===== src/rtl/p03_clock_pkg.sv =====
// Shared constants for the BCD time-of-day counter: digit width, field limits,
// reset times and a helper that splits a binary field value into two BCD digits.
package p03_clock_pkg;

  localparam int BCD_W = 4;

  localparam int SEC_MAX    = 59;
  localparam int MIN_MAX    = 59;
  localparam int HRS_MAX_24 = 23;
  localparam int HRS_MAX_12 = 12;
  localparam int HRS_MIN_12 = 1;
  localparam int FIELD_MIN  = 0;

  localparam int SEC_RESET    = 0;
  localparam int MIN_RESET    = 0;
  localparam int HRS_RESET_24 = 0;
  localparam int HRS_RESET_12 = 12;

  typedef struct packed {
    logic [BCD_W-1:0] d1;
    logic [BCD_W-1:0] d0;
  } bcd_pair_t;

  function automatic bcd_pair_t to_bcd_pair(input int unsigned value);
    bcd_pair_t pair;
    pair.d1 = BCD_W'(value / 10);
    pair.d0 = BCD_W'(value % 10);
    return pair;
  endfunction

endpackage


===== src/rtl/p03_bcd_digit_pair.sv =====
// Two-digit BCD counter running MIN_VAL..MAX_VAL. wrap flags the increment that
// takes the value from MAX_VAL back to MIN_VAL so the caller can build a carry.
module p03_bcd_digit_pair
  import p03_clock_pkg::*;
#(
  parameter int MIN_VAL   = 0,
  parameter int MAX_VAL   = 59,
  parameter int RESET_VAL = 0
) (
  input  logic             clk,
  input  logic             reset,
  input  logic             inc,
  output logic [BCD_W-1:0] d1,
  output logic [BCD_W-1:0] d0,
  output logic             wrap
);

  localparam bcd_pair_t MIN_BCD   = to_bcd_pair(MIN_VAL);
  localparam bcd_pair_t MAX_BCD   = to_bcd_pair(MAX_VAL);
  localparam bcd_pair_t RESET_BCD = to_bcd_pair(RESET_VAL);

  bcd_pair_t value_reg;
  bcd_pair_t value_next;
  logic      at_max;

  assign at_max = (value_reg == MAX_BCD);
  assign wrap   = inc & at_max;

  always_comb begin
    value_next = value_reg;
    if (inc) begin
      if (at_max) begin
        value_next = MIN_BCD;
      end else if (value_reg.d0 == BCD_W'(9)) begin
        value_next.d0 = '0;
        value_next.d1 = value_reg.d1 + BCD_W'(1);
      end else begin
        value_next.d0 = value_reg.d0 + BCD_W'(1);
      end
    end
  end

  always_ff @(posedge clk) begin
    if (reset) begin
      value_reg <= RESET_BCD;
    end else begin
      value_reg <= value_next;
    end
  end

  assign d1 = value_reg.d1;
  assign d0 = value_reg.d0;

endmodule


===== src/rtl/p03_bcd_time_counter.sv =====
// HH:MM:SS wall-clock counter in BCD. The 1 Hz tick ripples seconds->minutes->hours;
// set pulses bump a single field with no carry and take priority over the tick.
module p03_bcd_time_counter
  import p03_clock_pkg::*;
#(
  parameter int HOURS_24 = 1
) (
  input  logic             clk,
  input  logic             reset,
  input  logic             clk_en,
  input  logic             sec_tick,
  input  logic             adj_hrs,
  input  logic             adj_min,
  input  logic             adj_sec,
  output logic [BCD_W-1:0] hrs_d1,
  output logic [BCD_W-1:0] hrs_d0,
  output logic [BCD_W-1:0] min_d1,
  output logic [BCD_W-1:0] min_d0,
  output logic [BCD_W-1:0] sec_d1,
  output logic [BCD_W-1:0] sec_d0,
  output logic             min_rollover
);

  localparam int HRS_LO    = (HOURS_24 != 0) ? FIELD_MIN    : HRS_MIN_12;
  localparam int HRS_HI    = (HOURS_24 != 0) ? HRS_MAX_24   : HRS_MAX_12;
  localparam int HRS_RESET = (HOURS_24 != 0) ? HRS_RESET_24 : HRS_RESET_12;

  logic any_adj;
  logic tick_qual;
  logic sec_inc;
  logic sec_wrap;
  logic sec_carry;
  logic min_inc;
  logic min_wrap;
  logic min_carry;
  logic hrs_inc;
  logic day_wrap_unused;
  logic min_rollover_reg;

  // A set pulse in the same cycle swallows the tick entirely.
  assign any_adj   = adj_hrs | adj_min | adj_sec;
  assign tick_qual = clk_en & sec_tick & ~any_adj;

  assign sec_inc   = (clk_en & adj_sec) | tick_qual;
  assign sec_carry = sec_wrap & tick_qual;
  assign min_inc   = (clk_en & adj_min) | sec_carry;
  assign min_carry = min_wrap & sec_carry;
  assign hrs_inc   = (clk_en & adj_hrs) | min_carry;

  p03_bcd_digit_pair #(
    .MIN_VAL   (FIELD_MIN),
    .MAX_VAL   (SEC_MAX),
    .RESET_VAL (SEC_RESET)
  ) u_sec (
    .clk   (clk),
    .reset (reset),
    .inc   (sec_inc),
    .d1    (sec_d1),
    .d0    (sec_d0),
    .wrap  (sec_wrap)
  );

  p03_bcd_digit_pair #(
    .MIN_VAL   (FIELD_MIN),
    .MAX_VAL   (MIN_MAX),
    .RESET_VAL (MIN_RESET)
  ) u_min (
    .clk   (clk),
    .reset (reset),
    .inc   (min_inc),
    .d1    (min_d1),
    .d0    (min_d0),
    .wrap  (min_wrap)
  );

  // Hours are the last field; their wrap has nothing downstream to feed.
  p03_bcd_digit_pair #(
    .MIN_VAL   (HRS_LO),
    .MAX_VAL   (HRS_HI),
    .RESET_VAL (HRS_RESET)
  ) u_hrs (
    .clk   (clk),
    .reset (reset),
    .inc   (hrs_inc),
    .d1    (hrs_d1),
    .d0    (hrs_d0),
    .wrap  (day_wrap_unused)
  );

  // Strobes when a tick-driven seconds wrap starts a new minute.
  always_ff @(posedge clk) begin
    if (reset) begin
      min_rollover_reg <= 1'b0;
    end else begin
      min_rollover_reg <= sec_carry;
    end
  end

  assign min_rollover = min_rollover_reg;

endmodule


===== config.mk =====
export PLATFORM = ihp-sg13g2
export DESIGN_NAME = p03_bcd_time_counter
export DESIGN_NICKNAME = d
export VERILOG_FILES = /design/src/rtl/p03_clock_pkg.sv /design/src/rtl/p03_bcd_digit_pair.sv /design/src/rtl/p03_bcd_time_counter.sv
export SDC_FILE = /design/constraint.sdc
export NUM_CORES = 1
export LEC_CHECK = 0
export ABC_AREA = 0
export BUFFER_PORTS_ARGS = -buffer_cell sg13g2_buf_4
export CORE_MARGIN = 20
export CORE_UTILIZATION = 45
export CTS_CLUSTER_DIAMETER = 30
export DETAILED_ROUTE_END_ITERATION = 8
export PLACE_DENSITY = 0.65
export SYNTH_ARGS = -nofsm -noshare
export SYNTH_HDL_FRONTEND = slang
export SYNTH_SLANG_ARGS = --single-unit

===== constraint.sdc =====
create_clock -name clk -period 2.75 [get_ports clk]
set_input_delay 0.55 -clock clk [delete_from_list [all_inputs] [get_ports clk]]
set_output_delay 0.55 -clock clk [all_outputs]
set_load 0.05 [all_outputs]

===== ihp-sg13g2_excerpts/config.mk =====
# From ihp-sg13g2/config.mk (excerpt)
# The design's config.mk overrides what is set with ?=.
export DONT_USE_CELLS += \
sg13g2_lgcp_1 \
sg13g2_sighold \
sg13g2_slgcp_1 \
sg13g2_dfrbp_2
export CORE_MARGIN ?= 17.5
export PLACE_DENSITY ?= 0.65
export MIN_ROUTING_LAYER    ?= Metal2
export MAX_ROUTING_LAYER    ?= Metal5

===== ihp-sg13g2_excerpts/tech.lef =====
# From ihp-sg13g2/lef/sg13g2_tech.lef (excerpt)
LAYER Metal1
  TYPE ROUTING ;
  DIRECTION HORIZONTAL ;
  PITCH 0.42 ;
  WIDTH 0.16 ;
END Metal1
LAYER Metal2
  TYPE ROUTING ;
  DIRECTION VERTICAL ;
  PITCH 0.48 ;
  WIDTH 0.20 ;
END Metal2
LAYER Metal3
  TYPE ROUTING ;
  DIRECTION HORIZONTAL ;
  PITCH 0.42 ;
  WIDTH 0.20 ;
END Metal3
LAYER Metal4
  TYPE ROUTING ;
  DIRECTION VERTICAL ;
  PITCH 0.48 ;
  WIDTH 0.20 ;
END Metal4
LAYER Metal5
  TYPE ROUTING ;
  DIRECTION HORIZONTAL ;
  PITCH 0.42 ;
  WIDTH 0.20 ;
END Metal5
# From ihp-sg13g2/lef/sg13g2_stdcell.lef (excerpt)
SITE CoreSite
  CLASS CORE ;
  SIZE 0.48 BY 3.78 ;
END CoreSite

===== ihp-sg13g2_excerpts/setRC.tcl =====
# From ihp-sg13g2/setRC.tcl (excerpt)
# kohm/um and pF/um, for estimates until the routed wires are extracted.
set_layer_rc -layer Metal2 -resistance 2.53519E-03 -capacitance 1.69121E-04
set_layer_rc -layer Metal3 -resistance 1.54329E-03 -capacitance 1.82832E-04
set_layer_rc -layer Metal4 -resistance 6.31424E-04 -capacitance 1.66454E-04
set_layer_rc -layer Metal5 -resistance 6.84051E-04 -capacitance 8.57431E-05
set_wire_rc -signal -resistance 2.07259E-03 -capacitance 1.73072E-04
set_wire_rc -clock -resistance 2.48603E-03 -capacitance 1.44812E-04

===== ihp-sg13g2_excerpts/cells.lib =====
/* Excerpt of the cell library that the flow read, with its values unchanged. It holds, for a
   selection of cell families, the type with the most total area after synthesis of run 1. It also
   covers part of the worst setup path after layout of run 1. Delay tables are given for some arcs
   of that path, cut to the rows and columns near its slews and loads. Where several tables fit an
   arc's edges, the slowest sets its delay; tables that set no delay on this path are left out.
   Other cells, attributes and tables are omitted. */
/* ihp-sg13g2/lib/sg13g2_stdcell_typ_1p20V_25C.lib */
library (sg13g2_stdcell_typ_1p20V_25C) {
  delay_model : table_lookup;
  capacitive_load_unit (1,pf);
  leakage_power_unit : "1pW";
  time_unit : "1ns";
  voltage_unit : "1V";
  input_threshold_pct_fall : 50;
  input_threshold_pct_rise : 50;
  nom_temperature : 25;
  nom_voltage : 1.2;
  output_threshold_pct_fall : 50;
  output_threshold_pct_rise : 50;
  slew_lower_threshold_pct_fall : 20;
  slew_lower_threshold_pct_rise : 20;
  slew_upper_threshold_pct_fall : 80;
  slew_upper_threshold_pct_rise : 80;
  operating_conditions (sg13g2_stdcell_typ_1p20V_25C) {
    process : 1;
    temperature : 25;
    voltage : 1.2;
  }
  lu_table_template (TIMING_DELAY_7x7ds1) {
    variable_1 : input_net_transition;
    variable_2 : total_output_net_capacitance;
  }
  cell (sg13g2_a21oi_1) {
    area : 9.072;
    cell_leakage_power : 114.477;
    pin (Y) {
      direction : "output";
      function : "!((A1*A2)+B1)";
    }
    pin (A1) {
      direction : "input";
      capacitance : 0.00301392;
    }
    pin (A2) {
      direction : "input";
      capacitance : 0.00304949;
    }
    pin (B1) {
      direction : "input";
      capacitance : 0.00287829;
    }
  }
  cell (sg13g2_a22oi_1) {
    area : 10.8486;
    pin (Y) {
      direction : "output";
      function : "!((A1*A2)+(B1*B2))";
      timing () {
        related_pin : "B1";
        timing_sense : negative_unate;
        timing_type : combinational;
        when : "(A1 * !A2)";
        cell_fall (TIMING_DELAY_7x7ds1) {
          index_1 ("0.174, 0.3294, 0.6408");
          index_2 ("0.0234, 0.039");
          values ( \
            "0.201356, 0.269038", \
            "0.253105, 0.329126", \
            "0.333669, 0.427206" \
          );
        }
      }
    }
    pin (A1) {
      direction : "input";
      capacitance : 0.00310361;
    }
    pin (A2) {
      direction : "input";
      capacitance : 0.00309569;
    }
    pin (B1) {
      direction : "input";
      capacitance : 0.00303787;
    }
    pin (B2) {
      direction : "input";
      capacitance : 0.00301539;
    }
  }
  cell (sg13g2_buf_4) {
    area : 14.5152;
    pin (X) {
      direction : "output";
      function : "A";
      timing () {
        related_pin : "A";
        timing_sense : positive_unate;
        timing_type : combinational;
        cell_rise (TIMING_DELAY_7x7ds1) {
          index_1 ("0.0186, 0.0966, 0.174");
          index_2 ("0.001, 0.0936, 0.156");
          values ( \
            "0.0708627, 0.146472, 0.190494", \
            "0.112562, 0.189354, 0.233147", \
            "0.142069, 0.221334, 0.264958" \
          );
        }
      }
    }
    pin (A) {
      direction : "input";
      capacitance : 0.00370215;
    }
  }
  cell (sg13g2_dfrbpq_1) {
    area : 48.9888;
    cell_leakage_power : 510.516;
    pin (Q) {
      direction : "output";
      function : "IQ";
    }
    pin (CLK) {
      direction : "input";
      capacitance : 0.00276968;
    }
    pin (D) {
      direction : "input";
      capacitance : 0.00141962;
    }
    pin (RESET_B) {
      direction : "input";
      capacitance : 0.00508666;
    }
    ff (IQ,IQN) {
      clear : "RESET_B'";
      clocked_on : "CLK";
      next_state : "D";
    }
  }
  cell (sg13g2_mux2_1) {
    area : 18.144;
    cell_leakage_power : 246.339;
    pin (X) {
      direction : "output";
      function : "(!S*A0)+(S*A1)";
      timing () {
        related_pin : "S";
        timing_sense : negative_unate;
        timing_type : combinational;
        when : "(A0 * !A1)";
        cell_fall (TIMING_DELAY_7x7ds1) {
          index_1 ("0.0966, 0.174");
          index_2 ("0.001, 0.0234");
          values ( \
            "0.171992, 0.237997", \
            "0.193266, 0.259153" \
          );
        }
      }
    }
    pin (A0) {
      direction : "input";
      capacitance : 0.00278055;
    }
    pin (A1) {
      direction : "input";
      capacitance : 0.00288461;
    }
    pin (S) {
      direction : "input";
      capacitance : 0.00505031;
    }
  }
  cell (sg13g2_nand2b_1) {
    area : 9.072;
    pin (Y) {
      direction : "output";
      function : "!(!A_N*B)";
      timing () {
        related_pin : "B";
        timing_sense : negative_unate;
        timing_type : combinational;
        cell_fall (TIMING_DELAY_7x7ds1) {
          index_1 ("0.0186, 0.0966");
          index_2 ("0.001, 0.0234");
          values ( \
            "0.0378554, 0.132506", \
            "0.0611691, 0.167966" \
          );
        }
      }
    }
    pin (A_N) {
      direction : "input";
      capacitance : 0.00224218;
    }
    pin (B) {
      direction : "input";
      capacitance : 0.00302537;
    }
  }
  cell (sg13g2_nor2_1) {
    area : 7.2576;
    cell_leakage_power : 82.9235;
    pin (Y) {
      direction : "output";
      function : "!(A+B)";
    }
    pin (A) {
      direction : "input";
      capacitance : 0.00304068;
    }
    pin (B) {
      direction : "input";
      capacitance : 0.00291906;
    }
  }
  cell (sg13g2_nor3_1) {
    area : 9.072;
    pin (Y) {
      direction : "output";
      function : "!(A+B+C)";
      timing () {
        related_pin : "B";
        timing_sense : negative_unate;
        timing_type : combinational;
        cell_rise (TIMING_DELAY_7x7ds1) {
          index_1 ("0.0966, 0.174");
          index_2 ("0.001, 0.0234");
          values ( \
            "0.0964829, 0.298894", \
            "0.112423, 0.325133" \
          );
        }
      }
    }
    pin (A) {
      direction : "input";
      capacitance : 0.00301098;
    }
    pin (B) {
      direction : "input";
      capacitance : 0.00302226;
    }
    pin (C) {
      direction : "input";
      capacitance : 0.00289876;
    }
  }
  cell (sg13g2_o21ai_1) {
    area : 9.072;
    cell_leakage_power : 126.64;
    pin (Y) {
      direction : "output";
      function : "!((A1+A2)*B1)";
    }
    pin (A1) {
      direction : "input";
      capacitance : 0.00337155;
    }
    pin (A2) {
      direction : "input";
      capacitance : 0.0033406;
    }
    pin (B1) {
      direction : "input";
      capacitance : 0.00320963;
    }
  }
}

Word-level counts from Yosys, hierarchy flattened
Index checks and enable logic that the tools add are counted. Widths: inputs -> output; s select.

Logic and storage cells: 49. Output and inout port bits: 25. Register bits: 25. Bits of input ports: 7.

Equality and inequality tests: 6. Bitwise gates (word level): 15. $add $sub $neg: 6. Reduce and logical (&&, ||, !) cells: 6. Muxes and demuxes: 9.

Operators with widths (number): $add 4x1->4 const B (6); $mux 4 (6); $mux 8 (3); $eq 8x7->1 const B (2); $eq 4x4->1 const B (3); $and 1x1->1 (9); $eq 8x6->1 const B (1); $reduce_and 2->1 (3); $reduce_bool 2->1 (3); $or 1x1->1 (5); $not 1->1 (1).

Depth between registers and ports, before layout
Gate-level depths: netlist of run 1.

Depth in word-level cells: 12. Gate-level depth with buffers: 7. Depth with buffers taken out: 5.

Cells and area by module
A second synthesis of run 1 with hierarchy kept.

Cells, all modules: 154. Area, all modules: 2503.8 um^2.

Modules (own cells, without submodules): p03_bcd_digit_pair (u_min ...) (seq. area each 391.9 um^2, cells an instance 45, times used 2, area an instance 763.9 um^2); p03_bcd_digit_pair (u_hrs) (seq. area each 391.9 um^2, cells an instance 53, times used 1, area an instance 823.7 um^2); p03_bcd_time_counter (seq. area each 49.0 um^2, cells an instance 11, times used 1, area an instance 152.4 um^2).

Worst setup path after synthesis of run 1
No wires, ideal clock.

Path type: input -> register. Start point: input adj_sec. End point: register u_hrs.value_reg, in the netlist u_hrs.d0[2]. Stages on the path: 5. Data required time: 2628 ps. Path slack: 1217 ps. Library setup time: 122 ps. Path buffers: 0. Arrival: 1411 ps. Cells stage by stage: nand2b_1 > nor4_2 > nand4_1 > a21oi_2 > mux2_1.

Longest elaborated chain between the ends: 10. Elaborated cells on any way between the ends: 11. Those cells by class: bitwise: 11.

RTL lines: start, declared (line p03_bcd_time_counter.sv:14) `input logic adj_sec,`; $or 1x1->1 (line p03_bcd_time_counter.sv:41) `assign any_adj = adj_hrs | adj_min | adj_sec;`; $not 1->1 (line p03_bcd_time_counter.sv:42) `assign tick_qual = clk_en & sec_tick & ~any_adj;`; $and 1x1->1 (line p03_bcd_time_counter.sv:42); $or 1x1->1 (line p03_bcd_time_counter.sv:44) `assign sec_inc = (clk_en & adj_sec) | tick_qual;`; $and 1x1->1 (line p03_bcd_digit_pair.sv:27) `assign wrap = inc & at_max;`; $and 1x1->1 * (line p03_bcd_time_counter.sv:45) `assign sec_carry = sec_wrap & tick_qual;`; $or 1x1->1 (line p03_bcd_time_counter.sv:46) `assign min_inc = (clk_en & adj_min) | sec_carry;`; $and 1x1->1 (line p03_bcd_digit_pair.sv:27); $and 1x1->1 * (line p03_bcd_time_counter.sv:47) `assign min_carry = min_wrap & sec_carry;`; $or 1x1->1 * (line p03_bcd_time_counter.sv:48) `assign hrs_inc = (clk_en & adj_hrs) | min_carry;`; end signal, assigned (line p03_bcd_digit_pair.sv:47) `value_reg <= value_next;`; end, declared (line p03_bcd_digit_pair.sv:22) `bcd_pair_t value_reg;`.

Mark *: on every way between the ends. The rest lies on a longest branch, timed or not. A chain may end at the register's enable or synchronous reset.

Worst setup path after layout of run 1
Start point: input clk_en. End point: register u_min.value_reg, in the netlist u_min.d1[1].

Longest elaborated chain between the ends: 7. Elaborated cells on any way between the ends: 9. Those cells by class: bitwise: 8; reduce/logical: 1.

RTL lines: start, declared (line p03_bcd_time_counter.sv:10) `input logic clk_en,`; $and 1x1->1 (2 in a row) (line p03_bcd_time_counter.sv:42); $or 1x1->1 (line p03_bcd_time_counter.sv:44); $and 1x1->1 (line p03_bcd_digit_pair.sv:27); $and 1x1->1 (line p03_bcd_time_counter.sv:45); $or 1x1->1 * (line p03_bcd_time_counter.sv:46); $reduce_and 2->1 (no source line) *; end signal, assigned (line p03_bcd_digit_pair.sv:47); end, declared (line p03_bcd_digit_pair.sv:22).

Marks and branches as above.

Use of the excerpt's cells after synthesis of run 1
Instances and area: dfrbpq_1 (number 25, total area 1224.7 um^2); mux2_1 (number 7, total area 127.0 um^2); nor2_1 (number 15, total area 108.9 um^2); o21ai_1 (number 12, total area 108.9 um^2); a21oi_1 (number 11, total area 99.8 um^2); nand2b_1 (number 5, total area 45.4 um^2); nor3_1 (number 4, total area 36.3 um^2); a22oi_1 (number 2, total area 21.7 um^2); types not in the excerpt (23) (number 97, total area 978.0 um^2); all cells (number 178, total area 2750.6 um^2).

Slew, load and delay along the final worst setup path of run 1
With extracted wires. A load is pins plus wire; the timer also models wire resistance, so a delay can differ from the table's value at that load.

Path type: input -> register. Arrival at the input port: 0.5500 ns.

Arc by arc: buf_4 (timing arc A->X, transitions rise->rise, wire delay to the input 0.0000 ns, input slew 0.0001 ns, fanout 7, output load 0.0285 pF, arc delay 0.0832 ns, output arrival 0.6333 ns); nand2b_1 (timing arc B->Y, transitions rise->fall, wire delay to the input 0.0002 ns, input slew 0.0431 ns, fanout 1, output load 0.0102 pF, arc delay 0.0857 ns, output arrival 0.7191 ns); nor4_2 (timing arc C->Y, transitions fall->rise, wire delay to the input 0.0001 ns, input slew 0.0721 ns, fanout 6, output load 0.0250 pF, arc delay 0.2526 ns, output arrival 0.9718 ns); a22oi_1 (timing arc B1->Y, transitions rise->fall, wire delay to the input 0.0002 ns, input slew 0.2603 ns, fanout 7, output load 0.0269 pF, arc delay 0.2462 ns, output arrival 1.2182 ns); buf_1 (timing arc A->X, transitions fall->fall, wire delay to the input 0.0004 ns, input slew 0.1942 ns, fanout 7, output load 0.0295 pF, arc delay 0.1809 ns, output arrival 1.3996 ns); nor3_1 (timing arc B->Y, transitions fall->rise, wire delay to the input 0.0002 ns, input slew 0.0985 ns, fanout 1, output load 0.0064 pF, arc delay 0.1459 ns, output arrival 1.5457 ns); mux2_1 (timing arc S->X, transitions rise->fall, wire delay to the input 0.0000 ns, input slew 0.1239 ns, fanout 1, output load 0.0055 pF, arc delay 0.1927 ns, output arrival 1.7384 ns).

Arrival: 1.7385 ns. Data required time: 2.8273 ns. Path slack: 1.0888 ns.

==> results.txt, run 1 <==
Internal power: 0.000585 W
HPWL after DPL: 3980 µm
Total Power: 0.000698 W
Max VDD drop: 1800 µV
Leading cell type in the layout, fill and taps excluded: buf_4
Post-route DRC: 0
Ys flop type: dfrbpq_1
# diodes: 0
CTS clk-pin slew, worst paths: 0.05 ns
Pwr dens: 202 mW/mm²
Slowest CP cell: nor4_2
Share of the synthesized area in the top cell type: 44.5%
Resize count post-CTS: 0
Placer Congestion: 0.509
Post CTS Setup Buffer Count: 0
Area leader, netlist: dfrbpq_1
Root Buffer: buf_4
Setup CP Type: in2reg
Initial core utilization: 49.3%
Hold buffers post-CTS: 0
Congestion Overflow GR: 0
DRT iter0 DRCs: 73
Worst R2R Start: u_sec.d0[0]
Slew Limit Fails: 0
CTS Buf Count: 5
R2R setup slack: 1.32 ns
Drt wl/cell: 20.3 µm
Design area: 0.00346 mm²
Crit-path max cell delay: 0.25 ns
Die span in y: 118 µm
Period utilisation layout: 60.4%
Worst-margin pin slew: 0.380 ns
Post-synthesis cell type count: 31
Die area: 0.0140 mm²
Wire length of the first global-routing pass: 8010 µm
Routed WL: 4900 µm
Hold Path End: u_hrs.d1[0]
Number of port buffers: 31
CTS Sinks: 25
Initial antenna violation count: 0
Clk Latency, worst-skew pair: 0.20 ns
Leakage: 151 nW
Reg-to-reg critical path endpoint: u_min.d1[1]
Sw Share: 16.3%
Well-tap cell count: 0
Run status: finished clean
Max-cap violation count: 0
#FFs+latches synth: 25
WHS Path Cells: 2
Area delta synth->final: 25.8%
Fin Clk Skew: 0.00605 ns
Synthesized area per cell: 15.5 µm²
Synthesis Warnings: 1
Max-fanout violation count: 0
H-Tree Depth: 2
First-pass DRT Iterations: 4
Clk network pwr share: 21.4%
Cell Rows: 19
Vias in the first global route: 1,355
Setup crit end kind: flip-flop
Sum Neg Setup Slack: 0 ns
Min cycle time layout: 1.66 ns
Fmax: 602 MHz
Rel. slew slack: 84.8%
Commonest non-fill, non-tap cells in the layout: buf_4 (36), dfrbpq_1 (25), tiehi (25)
Mapped Cells: 178
Reg2reg path depth: 6
Data arrival, critical path: 1.74 ns
Die width: 118 µm
Hold Violations, Final: 0
Seq/Total Area, Yosys: 44.5%
Mapped Area: 0.00275 mm²
Antenna-violating nets left: 0
CTS tree: built
Synth area leaders: dfrbpq_1 (45%), mux2_1 (4.6%), nor2_1 (4.0%)
Nets@finish: 247
Clk buf depth: 2
Hold WC Path Type: reg2reg
Vias per inst: 5.55
Crit path required time: 2.83 ns
Max Fanout on Critical Path: 7
Placeable core area: 0.00558 mm²
Share of cells above drive strength 1: 17.4%
Setup violators final: 0
Io pins: 32
Post-route insts no fill: 241
Comb pwr share: 6.9%
RSZ-0062 raised after global routing: false
Min-delay src: u_hrs.d1[0]
Dpl cells: 233
Largest net degree at the start of global routing: 9
Reg power frac: 71.8%
Gr usage total: 5.06%
Critical path, cell by cell: buf_4 > nand2b_1 > nor4_2 > a22oi_1 > buf_1 > nor3_1 > mux2_1
Routed vias: 1,338
CP startpoint kind: primary input
NetSw: 0.000114 W
Placed cell area: 0.00337 mm²
how the worst max path moves through the flow:
stage,from,end,depth (start not counted)
after floorplan,adj_sec,u_hrs.d0[2],5
after detailed placement,clk_en,u_min.d1[1],7
after global placement,clk_en,u_min.d1[1],7
after CTS,clk_en,u_min.d1[1],7
after global routing,clk_en,u_min.d1[1],7
final,clk_en,u_min.d1[1],7
per-stage QoR:
stage          util (%)  hold slack (ns)  setup slack (ns)
6_report           62.0            0.342              1.09
5_1_grt            62.0            0.373              1.01
4_1_cts            62.0            0.353              1.11
3_5_place_dp       60.4            0.340             0.912
3_3_place_gp       60.4            0.322             0.993
2_1_floorplan         -            0.440              1.22
power by group through the flow:
stage	Clock, W	Combinational [W]	Sequential [W]
6_report	0.000149	0.0000479	0.000501
3_3_place_gp	0	0.0000473	0.000508
3_5_place_dp	0	0.0000476	0.000508
5_1_grt	0.000169	0.0000529	0.000501
2_1_floorplan	0	0.0000230	0.000516
4_1_cts	0.000157	0.0000477	0.000501
per-layer routing:
layer   share of wire, %  global-route usage, %  vias up  routed length [µm]
Metal5                 0                      0        -                   0
Metal4               2.3                      0        0                 115
Metal3                42                   7.47       20                2050
Metal2                56                   13.5      573                2730
Metal1                 -                      -      745                   -
worst max-delay path, delay by kind of cell:
kind	cells	cell delay, ns
AO/OA/AOI/OAI	1	0.25
buffers and inverters	2	0.26
multiplexers	1	0.19
AND/OR/NAND/NOR	3	0.49
cells in the mapped netlist (4+ instances only):
cell type and n:
nand3_1 8, nor2_1 15, o21ai_1 12, or3_1 6, nand2b_1 5, nor2b_1 10
dfrbpq_1 25, buf_1 4, nand4_1 7, inv_1 12, and2_1 5, a21oi_1 11
nand2_1 12, nand3b_1 5, mux2_1 7, nor3_1 4
logic make-up after synthesis:
family	synth area share [%]
multiplexers	4.62
buffers and inverters	4.09
AO/OA/AOI/OAI	11.9
AND/OR/NAND/NOR	32.5
other	0.264
XOR/XNOR	2.11
flip-flops	44.5
final cells by class:
class,count,area (µm²)
tie cells,25,181
fillers,296,2120
clock inverters,3,16.3
inverters,12,65.3
clock buffers,5,72.6
multi-input cells,134,1410
flip-flops and latches,25,1220
repair buffers,37,494
No activity file was read; power rests on OpenSTA's default activity.
==> run 2, diff against run 1 <==
==> constraint.sdc (replaced) <==
create_clock -name clk -period 1.55 [get_ports clk]
set_input_delay 0.31 -clock clk [delete_from_list [all_inputs] [get_ports clk]]
set_output_delay 0.31 -clock clk [all_outputs]
set_load 0.05 [all_outputs]
==> results.txt, run 2 (synthesized netlist as in run 1, its figures left out) <==
Run status: finished clean
Die area: 0.0140 mm²
CTS Sinks: 25
Data arrival, critical path: 1.41 ns
Fillers: 304
Min-delay src: u_hrs.d1[0]
Root Buffer: buf_4
Clk Latency, worst-skew pair: 0.20 ns
Rel. slew slack: 88.6%
Clk buf depth: 2
Setup crit end kind: flip-flop
Worst-margin pin slew: 0.285 ns
Min cycle time layout: 1.33 ns
Die span in y: 118 µm
First-pass DRT Iterations: 4
Comb pwr share: 6.9%
Leakage: 147 nW
Nets@finish: 250
Pwr dens: 359 mW/mm²
Drt wl/cell: 21.1 µm
NetSw: 0.000211 W
Clk network pwr share: 21.9%
Worst R2R Start: u_min.d0[1]
CP startpoint kind: flip-flop
Leading cell type in the layout, fill and taps excluded: buf_4
Setup CP Type: reg2reg
Resize count post-CTS: 0
# diodes: 0
Max Fanout on Critical Path: 6
Vias in the first global route: 1,381
HPWL after DPL: 4170 µm
Cell Rows: 19
Hold buffers post-CTS: 0
Io pins: 32
Reg-to-reg critical path endpoint: u_hrs.d1[3]
Share of cells above drive strength 1: 17.2%
Max-fanout violation count: 0
RSZ-0062 raised after global routing: false
Largest net degree at the start of global routing: 9
Fmax: 755 MHz
Hold WC Path Type: reg2reg
Die width: 118 µm
Placer Congestion: 0.506
Sw Share: 16.9%
Wire length of the first global-routing pass: 8240 µm
Sum Neg Setup Slack: 0 ns
DRT iter0 DRCs: 83
Routed vias: 1,378
Post-layout util: 62.3%
Gr usage total: 5.17%
Crit path required time: 1.63 ns
Fin Clk Skew: 0.00411 ns
Vias per inst: 5.65
Max-cap violation count: 0
Initial core utilization: 49.3%
WHS Path Cells: 2
Design area: 0.00348 mm²
Multi-input logic area: 0.00141 mm²
CTS Buf Count: 5
Internal power: 0.00104 W
Routed WL: 5150 µm
Hold Violations, Final: 0
Congestion Overflow GR: 0
Crit-path max cell delay: 0.30 ns
Area delta synth->final: 26.6%
Reg2reg path depth: 5
Period utilisation layout: 85.5%
R2R setup slack: 0.22 ns
Max VDD drop: 3100 µV
Reg power frac: 71.1%
Placeable core area: 0.00558 mm²
Critical path, cell by cell: nand2b_1 > nor4_2 > nand4_1 > a21oi_1 > mux2_1
Antenna-violating nets left: 0
Post-route DRC: 0
Placed cell area: 0.00339 mm²
Initial antenna violation count: 0
Slew Limit Fails: 0
CTS tree: built
H-Tree Depth: 2
Post CTS Setup Buffer Count: 0
Sequential cell area: 0.00122 mm²
CTS clk-pin slew, worst paths: 0.05 ns
Slowest CP cell: nand4_1
Hold Path End: u_hrs.d1[0]
Commonest non-fill, non-tap cells in the layout: buf_4 (36), dfrbpq_1 (25), tiehi (25)
Well-tap cell count: 0
Setup violators final: 0
Number of port buffers: 31
[run 2: critical path: cells and delay by family, from the launching register on]
kind               cells  cell delay (ns)
DFF                    1             0.22
and+or+nand+nor        3             0.66
muxes                  1             0.18
AOI/OAI and AO/OA      1             0.15
[run 2: worst max-delay path by stage]
stage           startpoint           to  cells past startpoint
6_report       u_min.d0[1]  u_hrs.d1[3]                      5
5_1_grt        u_min.d0[1]  u_hrs.d1[3]                      5
4_1_cts        u_min.d0[1]  u_hrs.d1[3]                      5
3_5_place_dp        clk_en  u_min.d1[3]                      7
3_3_place_gp        clk_en  u_min.d1[3]                      7
2_1_floorplan  u_sec.d0[0]  u_hrs.d0[2]                      6
[run 2: power by group through the flow]
stage                     Sequential [W]  Clock, W  Combinational, W
after floorplan                 0.000915         0         0.0000407
final                           0.000889  0.000274         0.0000866
after global routing            0.000888  0.000311         0.0000950
after global placement          0.000901         0         0.0000854
after CTS                       0.000888  0.000290         0.0000864
after detailed placement        0.000901         0         0.0000860
[run 2: cell type report]
type                    instances  share of cell area, %
clock buffers                   5                   2.08
repair buffers                 40                   14.8
clock inverters                 3                  0.469
multi-input cells             134                   40.4
flip-flops and latches         25                   35.2
tie cells                      25                   5.21
inverters                      12                   1.88
[run 2: per-stage QoR]
step	total power (W)	hold slack (ns)	std cells	setup slack (ns)
finish	0.00125	0.340	244	0.225
global route	0.00129	0.367	244	0.118
CTS	0.00126	0.343	244	0.215
detailed placement	0.000987	0.327	236	0.0908
global placement	0.000986	0.320	236	0.130
floorplan	0.000955	0.440	202	0.162
[run 2: per-layer routing]
metal | up-vias | GRT usage (%) | routed length (µm)
Metal1 | 748 | - | -
Metal4 | 0 | 0 | 153
Metal2 | 592 | 13.8 | 2890
Metal3 | 38 | 7.70 | 2110
Metal5 | - | 0 | 0
==> run 3, diff against run 2 <==
--- a/config.mk
+++ b/config.mk
@@ -9,9 +9,11 @@
 export BUFFER_PORTS_ARGS = -buffer_cell sg13g2_buf_4
 export CORE_MARGIN = 20
 export CORE_UTILIZATION = 45
+export CTS_BUF_LIST = sg13g2_buf_8
 export CTS_CLUSTER_DIAMETER = 30
 export DETAILED_ROUTE_END_ITERATION = 8
 export PLACE_DENSITY = 0.65
+export RECOVER_POWER = 50
 export SYNTH_ARGS = -nofsm -noshare
 export SYNTH_HDL_FRONTEND = slang
 export SYNTH_SLANG_ARGS = --single-unit
==> results.txt, run 3 (synthesized netlist as in run 1, its figures left out) <==
Hold buffers post-CTS: 0
DRT iter0 DRCs: 98
Initial antenna violation count: 0
Worst R2R Start: u_min.d0[1]
Clk Latency, worst-skew pair: 0.14 ns
Post-layout util: 60.1%
Data arrival, critical path: 1.33 ns
Max-fanout violation count: 0
Antenna-violating nets left: 0
Clk buf depth: 2
Sum Neg Setup Slack: 0 ns
Worst-margin pin slew: 0.286 ns
Critical path, cell by cell: buf_4 > nand2b_1 > nor4_2 > a22oi_1 > buf_1 > or3_1 > a21oi_1
Pwr dens: 411 mW/mm²
Largest net degree at the start of global routing: 9
Well-tap cell count: 0
Delay-heaviest family, CP: simple AND/OR/NAND/NOR gates
Comb pwr share: 5.8%
Post-route DRC: 0
Crit path required time: 1.57 ns
Placer Congestion: 0.506
Number of port buffers: 31
Vias in the first global route: 1,384
NetSw: 0.000225 W
Routed WL: 5180 µm
DRT Metal2 WL: 2890 µm
Congestion Overflow GR: 0
Placeable core area: 0.00558 mm²
Commonest non-fill, non-tap cells in the layout: buf_1 (32), dfrbpq_1 (25), tiehi (25)
Metal3 WL: 2160 µm
Min cycle time layout: 1.32 ns
Critical path launch point: clk_en
Run status: finished clean
Hold Violations, Final: 0
CTS Sinks: 25
Fin Clk Skew: 0.00173 ns
Gr usage total: 5.10%
CTS clk-pin slew, worst paths: 0.03 ns
Die area: 0.0140 mm²
Setup CP Type: in2reg
Hold WC Path Type: reg2reg
Drt wl/cell: 21.2 µm
Area delta synth->final: 22.0%
Slew Limit Fails: 0
Resize count post-CTS: 0
RSZ-0062 raised after global routing: false
Period utilisation layout: 84.9%
# diodes: 0
H-Tree Depth: 2
Post CTS Setup Buffer Count: 0
Clk network pwr share: 29.5%
Worst Path Buf+Inv: 2
WHS Path Cells: 2
Leading cell type in the layout, fill and taps excluded: buf_1
Rel. slew slack: 88.6%
CTS tree: built
Max-cap violation count: 0
Crit path to: u_min.d1[3]
Routed vias: 1,378
Stages on worst setup path: 7
Sw Share: 16.3%
Initial core utilization: 49.3%
Die width: 118 µm
R2R setup slack: 0.24 ns
Vias per inst: 5.65
CP startpoint kind: primary input
Io pins: 32
Final worst setup slack: 0.234 ns
Max VDD drop: 2580 µV
Reg2reg path depth: 5
First-pass DRT Iterations: 4
Cell Rows: 19
Max Fanout on Critical Path: 7
Wire length of the first global-routing pass: 8230 µm
Die span in y: 118 µm
Nets@finish: 250
Post-Place Worst Slack: 0.0908 ns
Crit-path max cell delay: 0.25 ns
Leakage: 150 nW
Root Buffer: buf_8
HPWL after DPL: 4170 µm
Slowest CP cell: a22oi_1
Share of cells above drive strength 1: 7.38%
Setup crit end kind: flip-flop
Fmax: 760 MHz
Metal4 wire length: 115 µm
CTS Buf Count: 5
Reg power frac: 64.7%
Setup violators final: 0
Internal power: 0.00115 W
Reg-to-reg critical path endpoint: u_hrs.d1[3]
[run 3: changes by cell type in the layout (fill, tap and decap cells not counted)]
cell / before / now
buf_4: 36 / 8
nor2b_2: 1 / 0
buf_1: 9 / 32
buf_8: 0 / 5
nor2b_1: 10 / 11
[run 3: cell type report]
| class | instances | area, µm² |
|---|---|---|
| fill | 320 | 2230 |
| multi-input combinational | 134 | 1400 |
| sequential | 25 | 1220 |
| timing repair buffer | 40 | 348 |
| tie | 25 | 181 |
| clock buffer | 5 | 118 |
| inverter | 12 | 65.3 |
| clock inverter | 3 | 16.3 |
[run 3: metal layers]
| metal | up-vias | GRT usage, % | share of wire [%] |
|---|---|---|---|
| Metal3 | 29 | 7.77 | 42 |
| Metal2 | 597 | 13.3 | 56 |
| Metal4 | 2 | 0 | 2.2 |
| Metal5 | - | 0 | 0.12 |
| Metal1 | 750 | - | - |
[run 3: tightest hold or removal path: cells and delay by family, from the launching register on]
| family | cells | cell delay (ns) |
|---|---|---|
| AO/OA/AOI/OAI | 1 | 0.05 |
| flip-flops | 1 | 0.19 |
| buffers and inverters | 1 | 0.05 |
[run 3: worst min-delay path by stage]
stage / startpoint / end / slack, ns
2_1_floorplan: u_hrs.d1[0] / u_hrs.d1[0] / 0.44
3_3_place_gp: u_hrs.d1[0] / u_hrs.d1[0] / 0.32
3_5_place_dp: u_hrs.d1[0] / u_hrs.d1[0] / 0.33
4_1_cts: u_hrs.d1[0] / u_hrs.d1[0] / 0.34
5_1_grt: u_hrs.d1[0] / u_hrs.d1[0] / 0.36
6_report: u_hrs.d1[0] / u_hrs.d1[0] / 0.33
[run 3: metrics by stage]
stage,area (µm²),hold slack [ns],power (W),instances
global route,3360,0.362,0.00143,244
CTS,3530,0.338,0.00140,244
floorplan,2920,0.440,0.000955,202
detailed placement,3390,0.327,0.000987,236
finish,3360,0.328,0.00138,244
global placement,3390,0.320,0.000986,236
[run 3: power by group through the flow]
stage,logic (W),clock network (W),registers (W)
floorplan,0.0000407,0,0.000915
global route,0.0000885,0.000445,0.000893
global placement,0.0000854,0,0.000901
CTS,0.0000864,0.000422,0.000893
detailed placement,0.0000860,0,0.000901
finish,0.0000800,0.000407,0.000893
